--- src/rtl/redmule_zbuf_seq.sv ---
// Z-tile buffer: captures Depth result columns, then drains rows_q rows; full_o/z_valid_o/empty_o follow the causing edge by one cycle.
// Backpressure: z_o/z_strb_o hold while z_valid_o && !z_ready_i; fills outside EMPTY/FILLING are dropped.
module redmule_zbuf_seq #(
    parameter int unsigned Height      = 4,
    parameter int unsigned Width       = 8,
    parameter int unsigned NumPipeRegs = 3,
    parameter int unsigned DataW       = 16,
    localparam int unsigned Depth      = (NumPipeRegs + 1) * Height,
    localparam int unsigned RowW       = $clog2(Width + 1),
    localparam int unsigned ColW       = $clog2(Depth + 1)
) (
    input  logic                       clk_i,
    input  logic                       rst_ni,
    input  logic                       clear_i,
    input  logic                       clk_en_i,
    input  logic                       fill_i,
    input  logic [Width*DataW-1:0]     z_i,
    input  logic [RowW-1:0]            z_rows_i,
    input  logic [ColW-1:0]            z_cols_i,
    input  logic                       drain_en_i,
    output logic [Depth*DataW-1:0]     z_o,
    output logic [Depth*DataW/8-1:0]   z_strb_o,
    output logic                       z_valid_o,
    input  logic                       z_ready_i,
    output logic                       full_o,
    output logic                       empty_o
);

    localparam int unsigned FcW   = (Depth > 1) ? $clog2(Depth) : 1;
    localparam int unsigned DcW   = (Width > 1) ? $clog2(Width) : 1;
    localparam int unsigned StrbW = Depth * DataW / 8;

    typedef enum logic [1:0] {
        S_EMPTY,
        S_FILLING,
        S_FULL,
        S_DRAINING
    } state_t;

    state_t           state_q, state_d;
    logic [FcW-1:0]   fill_cnt;
    logic [DcW-1:0]   drain_cnt;
    logic [RowW-1:0]  rows_q;
    logic [ColW-1:0]  cols_q;
    logic             empty_d;
    logic [DataW-1:0] mem_q [Width][Depth];

    logic fill_acc, last_col, handshake, last_row;
    logic [RowW-1:0] rows_new;
    logic [ColW-1:0] cols_new;

    assign fill_acc  = fill_i && clk_en_i && !clear_i &&
                       (state_q == S_EMPTY || state_q == S_FILLING);
    assign last_col  = (fill_cnt == FcW'(Depth - 1));
    assign handshake = (state_q == S_DRAINING) && z_ready_i;
    assign last_row  = (RowW'(drain_cnt) == rows_q - RowW'(1));

    // Zero or oversized leftovers mean a full-size tile
    assign rows_new = (z_rows_i == '0 || z_rows_i > RowW'(Width)) ? RowW'(Width) : z_rows_i;
    assign cols_new = (z_cols_i == '0 || z_cols_i > ColW'(Depth)) ? ColW'(Depth) : z_cols_i;

    assign full_o    = (state_q == S_FULL);
    assign z_valid_o = (state_q == S_DRAINING);

    always_comb begin
        state_d = state_q;
        empty_d = 1'b0;
        case (state_q)
            S_EMPTY:    if (fill_acc) state_d = S_FILLING;
            S_FILLING:  if (fill_acc && last_col) state_d = S_FULL;
            S_FULL:     if (drain_en_i) state_d = S_DRAINING;
            S_DRAINING: begin
                if (handshake && last_row) begin
                    state_d = S_EMPTY;
                    empty_d = 1'b1;
                end
            end
            default:    state_d = S_EMPTY;
        endcase
        if (clear_i) begin
            state_d = S_EMPTY;
            empty_d = 1'b0;
        end
    end

    always_ff @(posedge clk_i or negedge rst_ni) begin
        if (!rst_ni) begin
            state_q <= S_EMPTY;
            empty_o <= 1'b0;
        end else begin
            state_q <= state_d;
            empty_o <= empty_d;
        end
    end

    always_ff @(posedge clk_i or negedge rst_ni) begin
        if (!rst_ni) begin
            fill_cnt  <= '0;
            drain_cnt <= '0;
            rows_q    <= '0;
            cols_q    <= '0;
        end else if (clear_i) begin
            fill_cnt  <= '0;
            drain_cnt <= '0;
            rows_q    <= '0;
            cols_q    <= '0;
        end else begin
            if (fill_acc) begin
                fill_cnt <= last_col ? '0 : fill_cnt + 1'b1;
                if (state_q == S_EMPTY) begin
                    rows_q <= rows_new;
                    cols_q <= cols_new;
                end
            end
            if (state_q == S_FULL && drain_en_i) begin
                drain_cnt <= '0;
            end else if (handshake) begin
                drain_cnt <= last_row ? '0 : drain_cnt + 1'b1;
            end
        end
    end

    always_ff @(posedge clk_i or negedge rst_ni) begin
        if (!rst_ni) begin
            for (int r = 0; r < Width; r++) begin
                for (int c = 0; c < Depth; c++) begin
                    mem_q[r][c] <= '0;
                end
            end
        end else if (fill_acc) begin
            for (int r = 0; r < Width; r++) begin
                mem_q[r][fill_cnt] <= z_i[r*DataW +: DataW];
            end
        end
    end

    always_comb begin
        z_o = '0;
        if (z_valid_o) begin
            for (int c = 0; c < Depth; c++) begin
                z_o[c*DataW +: DataW] = mem_q[drain_cnt][c];
            end
        end
    end

    // A byte lane is live when the column it belongs to lies inside the leftover width
    always_comb begin
        z_strb_o = '0;
        for (int b = 0; b < StrbW; b++) begin
            z_strb_o[b] = z_valid_o && (ColW'((b * 8) / DataW) < cols_q);
        end
    end

endmodule

--- config.mk ---
export PLATFORM = asap7
export DESIGN_NAME = redmule_zbuf_seq
export DESIGN_NICKNAME = d
export VERILOG_FILES = /design/src/rtl/redmule_zbuf_seq.sv
export SDC_FILE = /design/constraint.sdc
export NUM_CORES = 2
export LEC_CHECK = 0
export BUFFER_PORTS_ARGS = -buffer_cell BUFx2_ASAP7_75t_R
export CAP_MARGIN = 20
export CORE_MARGIN = 1.5
export CORE_UTILIZATION = 40
export CORNER = WC
export DETAILED_ROUTE_END_ITERATION = 8
export PLACE_DENSITY = 0.72
export SYNTH_ARGS = -nofsm -noshare
export SYNTH_HDL_FRONTEND = slang
export SYNTH_SLANG_ARGS = --single-unit
--- constraint.sdc ---
# times in ps, capacitances in fF
create_clock -name clk_i -period 460 [get_ports clk_i]
set_input_delay 46 -clock clk_i [delete_from_list [all_inputs] [get_ports clk_i]]
set_output_delay 46 -clock clk_i [all_outputs]
set_load 1 [all_outputs]
==> impl_metrics.tcl <==
set metrics [dict create \
    status "finished, violations left" \
    violations "setup timing" \
    placed_cells 14300 \
    cp_top_family "buffers and inverters" \
    maxSlewHeadroom 0.133 \
    num_vias 122000 \
    antenna_cells 0 \
    core_area_um2 3910 \
    startpoint_type "flop" \
    total_power_mw 9.39 \
    yosysTopAreaCellShare 0.499 \
    finalSetupViolCount 2112 \
    worstPathArrival_ps 674 \
    path_class "reg -> out" \
    die_height_um 65.7 \
    period_needed_ps 720 \
    yosysUniqueCellTypes 30 \
    power.density_nw_per_um2 5120 \
    wl_per_cell_um 3.53 \
    worstSetupEndpointType "output pin" \
    final_cells 14900 \
    grt_usage 0.141 \
    grt-ovfl-total 0 \
    via_per_inst 8.16 \
    syn_avg_cell_area_um2 0.140 \
    hpwl_mm 34.7 \
    ys_seq_area_frac 0.499 \
    drc 0 \
    clk_pin_slew_ps 23 \
    wl_m4_mm 12.7 \
    clk_latency_ps 177 \
    slowest_stage "DFFASRHQNx1" \
    min_period_over_period 1.57 \
    m2_length_mm 14.3 \
    fin_skew_ps 18.1 \
    grt_pass1_vias 99900 \
    start_util 0.402 \
    numClockSinks 2067 \
    yosysMostFrequentCell "DFFASRHQNx1" \
    crit_buf_inv 4 \
    synth_ff_type "DFFASRHQNx1" \
    vdd_drop_max_v 0.00426 \
    cap_violations 0 \
    drtIter0Drc 3949 \
    finalMaxSlewViolations 0 \
    min_path_type "in -> reg" \
    cts_made_buffers 119 \
    hold_violations 0 \
    rows 231 \
    io_pins 435 \
    synth_async_sr_flop_share 1.00 \
    drive_gt1_frac 0.259 \
    worstPathCellList "BUFx6f > BUFx4 > BUFx12f > NAND2x1 > OA211x2 > OR3x1 > OA211x2 > BUFx2" \
    dieArea_um2 4310 \
    pre_cts_slack_ps -102 \
    ys_ff_latch 2067 \
    ant_nets 0 \
    nets 14300 \
    grt_pass1_wl_mm 71.5 \
    dr.pass1.iters 5 \
    critical_path.max_fanout 17 \
    synth_area_um2 1570 \
    cp_common_cell "OA211x2" \
    ys_top_cells_by_area "DFFASRHQNx1 50%, AO21x1 11%, NOR2x1 8.9%" \
    tritoncts "done" \
    p_leak_nw 21900 \
    rsz0062_at_grt "yes" \
    clock_path_buffers 4 \
    dr.max_layer_used "M7" \
    synth_common_cells "2067 x DFFASRHQNx1, 2009 x AO21x1, 1604 x NOR2x1" \
    yosysWarnings 1 \
    die_x_um 65.7 \
    worstMarginPinSlew_ps 277 \
    fmax_ghz 1.39 \
    wl_mm 52.7 \
    slowest_delay_ps 93 \
    globalplace.congestion 0.613 \
    cts_root_buf "BUFx16f" \
    fin_ws_ps -260 \
    syn_to_final_growth_pct 16.6 \
    grt_max_degree 69 \
    wl_m3_mm 23.8 \
    synth_area_leader_cell "DFFASRHQNx1" \
    portBuffers 434 \
    required_ps 414 \
    netlist_instances 11300 \
    cts_max_level 3 \
]
## report_power, final
group | internal [mW] | leakage (nW) | switching (mW)
Sequential | 3.88 | 5750 | 0.228
Combinational | 0.615 | 14800 | 0.740
Clock | 2.33 | 1400 | 1.57
## cell families after synthesis
logic type / Yosys count / synth area share
buffers and inverters: 2159 / 0.0875
AND/OR/NAND/NOR: 3761 / 0.210
other: 1 / 0.0000278
flip-flops: 2067 / 0.499
XOR/XNOR: 5 / 0.000510
AO/OA/AOI/OAI: 3270 / 0.203
## tightest hold or removal path, cell delays in order
cell and delay [ps]:
BUFx2 24, BUFx2 58, AO21x1 60
## final timing paths
kind,startpoint,to,slack [ps],cells past startpoint
max in group asynchronous,rst_ni,mem_q[757],147,6
max reg2reg,state_q[1],mem_q[1368],-62,7
min in group asynchronous,rst_ni,mem_q[599],31,4
min,z_i[66],mem_q[850],17,3
min reg2reg,mem_q[1574],mem_q[1574],102,2
max,drain_cnt[0],z_o[81],-260,8
## area by class of cell
type                            instances  area [µm²]
Tie cell                             2067        90.4
Multi-Input combinational cell       7036         652
Inverter                             1052        46.3
Tap cell                              695        20.3
Clock buffer                          168        59.6
Clock inverter                         47        5.37
Sequential cell                      2067         784
Timing Repair Buffer                 1786         175
Fill cell                           18400        2070
Timing Repair inverter                  1       0.117
## sequential cells by signal, indices dropped and copies added (netlist names)
signal     count
mem_q       2048
cols_q         5
fill_cnt       4
rows_q         4
drain_cnt      3
state_q        2
empty_o        1
## through the flow
step           hold WS [ps]  TNS [ps]  utilization  area, µm²
2_1_floorplan          17.8         0            -       1660
3_3_place_gp           87.1    -26333        0.440       1720
3_5_place_dp           87.3    -27588        0.440       1720
4_1_cts               0.104    -95793        0.468       1830
5_1_grt                7.60   -131612        0.469       1830
6_report               17.1   -111140        0.469       1830
## layer usage
metal,GRT usage,vias to the layer above
M2,0.309,67500
M5,0.0274,120
M4,0.0911,1144
M1,-,40400
M7,0.000838,-
M3,0.266,12600
M6,0.00393,14
## layout by cell type (no fill, tap or decap), types with 213 or more instances in the layout
| master | n |
|---|---|
| AND2x2 | 332 |
| AO21x1 | 2009 |
| BUFx2 | 1109 |
| BUFx6f | 340 |
| DFFASRHQNx1 | 2067 |
| INVx1 | 1046 |
| NAND2x1 | 1161 |
| NOR2x1 | 1604 |
| OA211x2 | 1028 |
| OA21x2 | 213 |
| OR3x1 | 432 |
| TIEHIx1 | 2067 |
## repair_timing
action	in CTS	in global routing
gates resized for setup	270	66
setup endpoints to repair	1867	2219
pin swaps	36	26
setup buffers	11	1
cloned	10	4
hold buffers	427	0
endpoints found under the hold margin	2010	0
No activity file was read; power rests on OpenSTA's default activity.
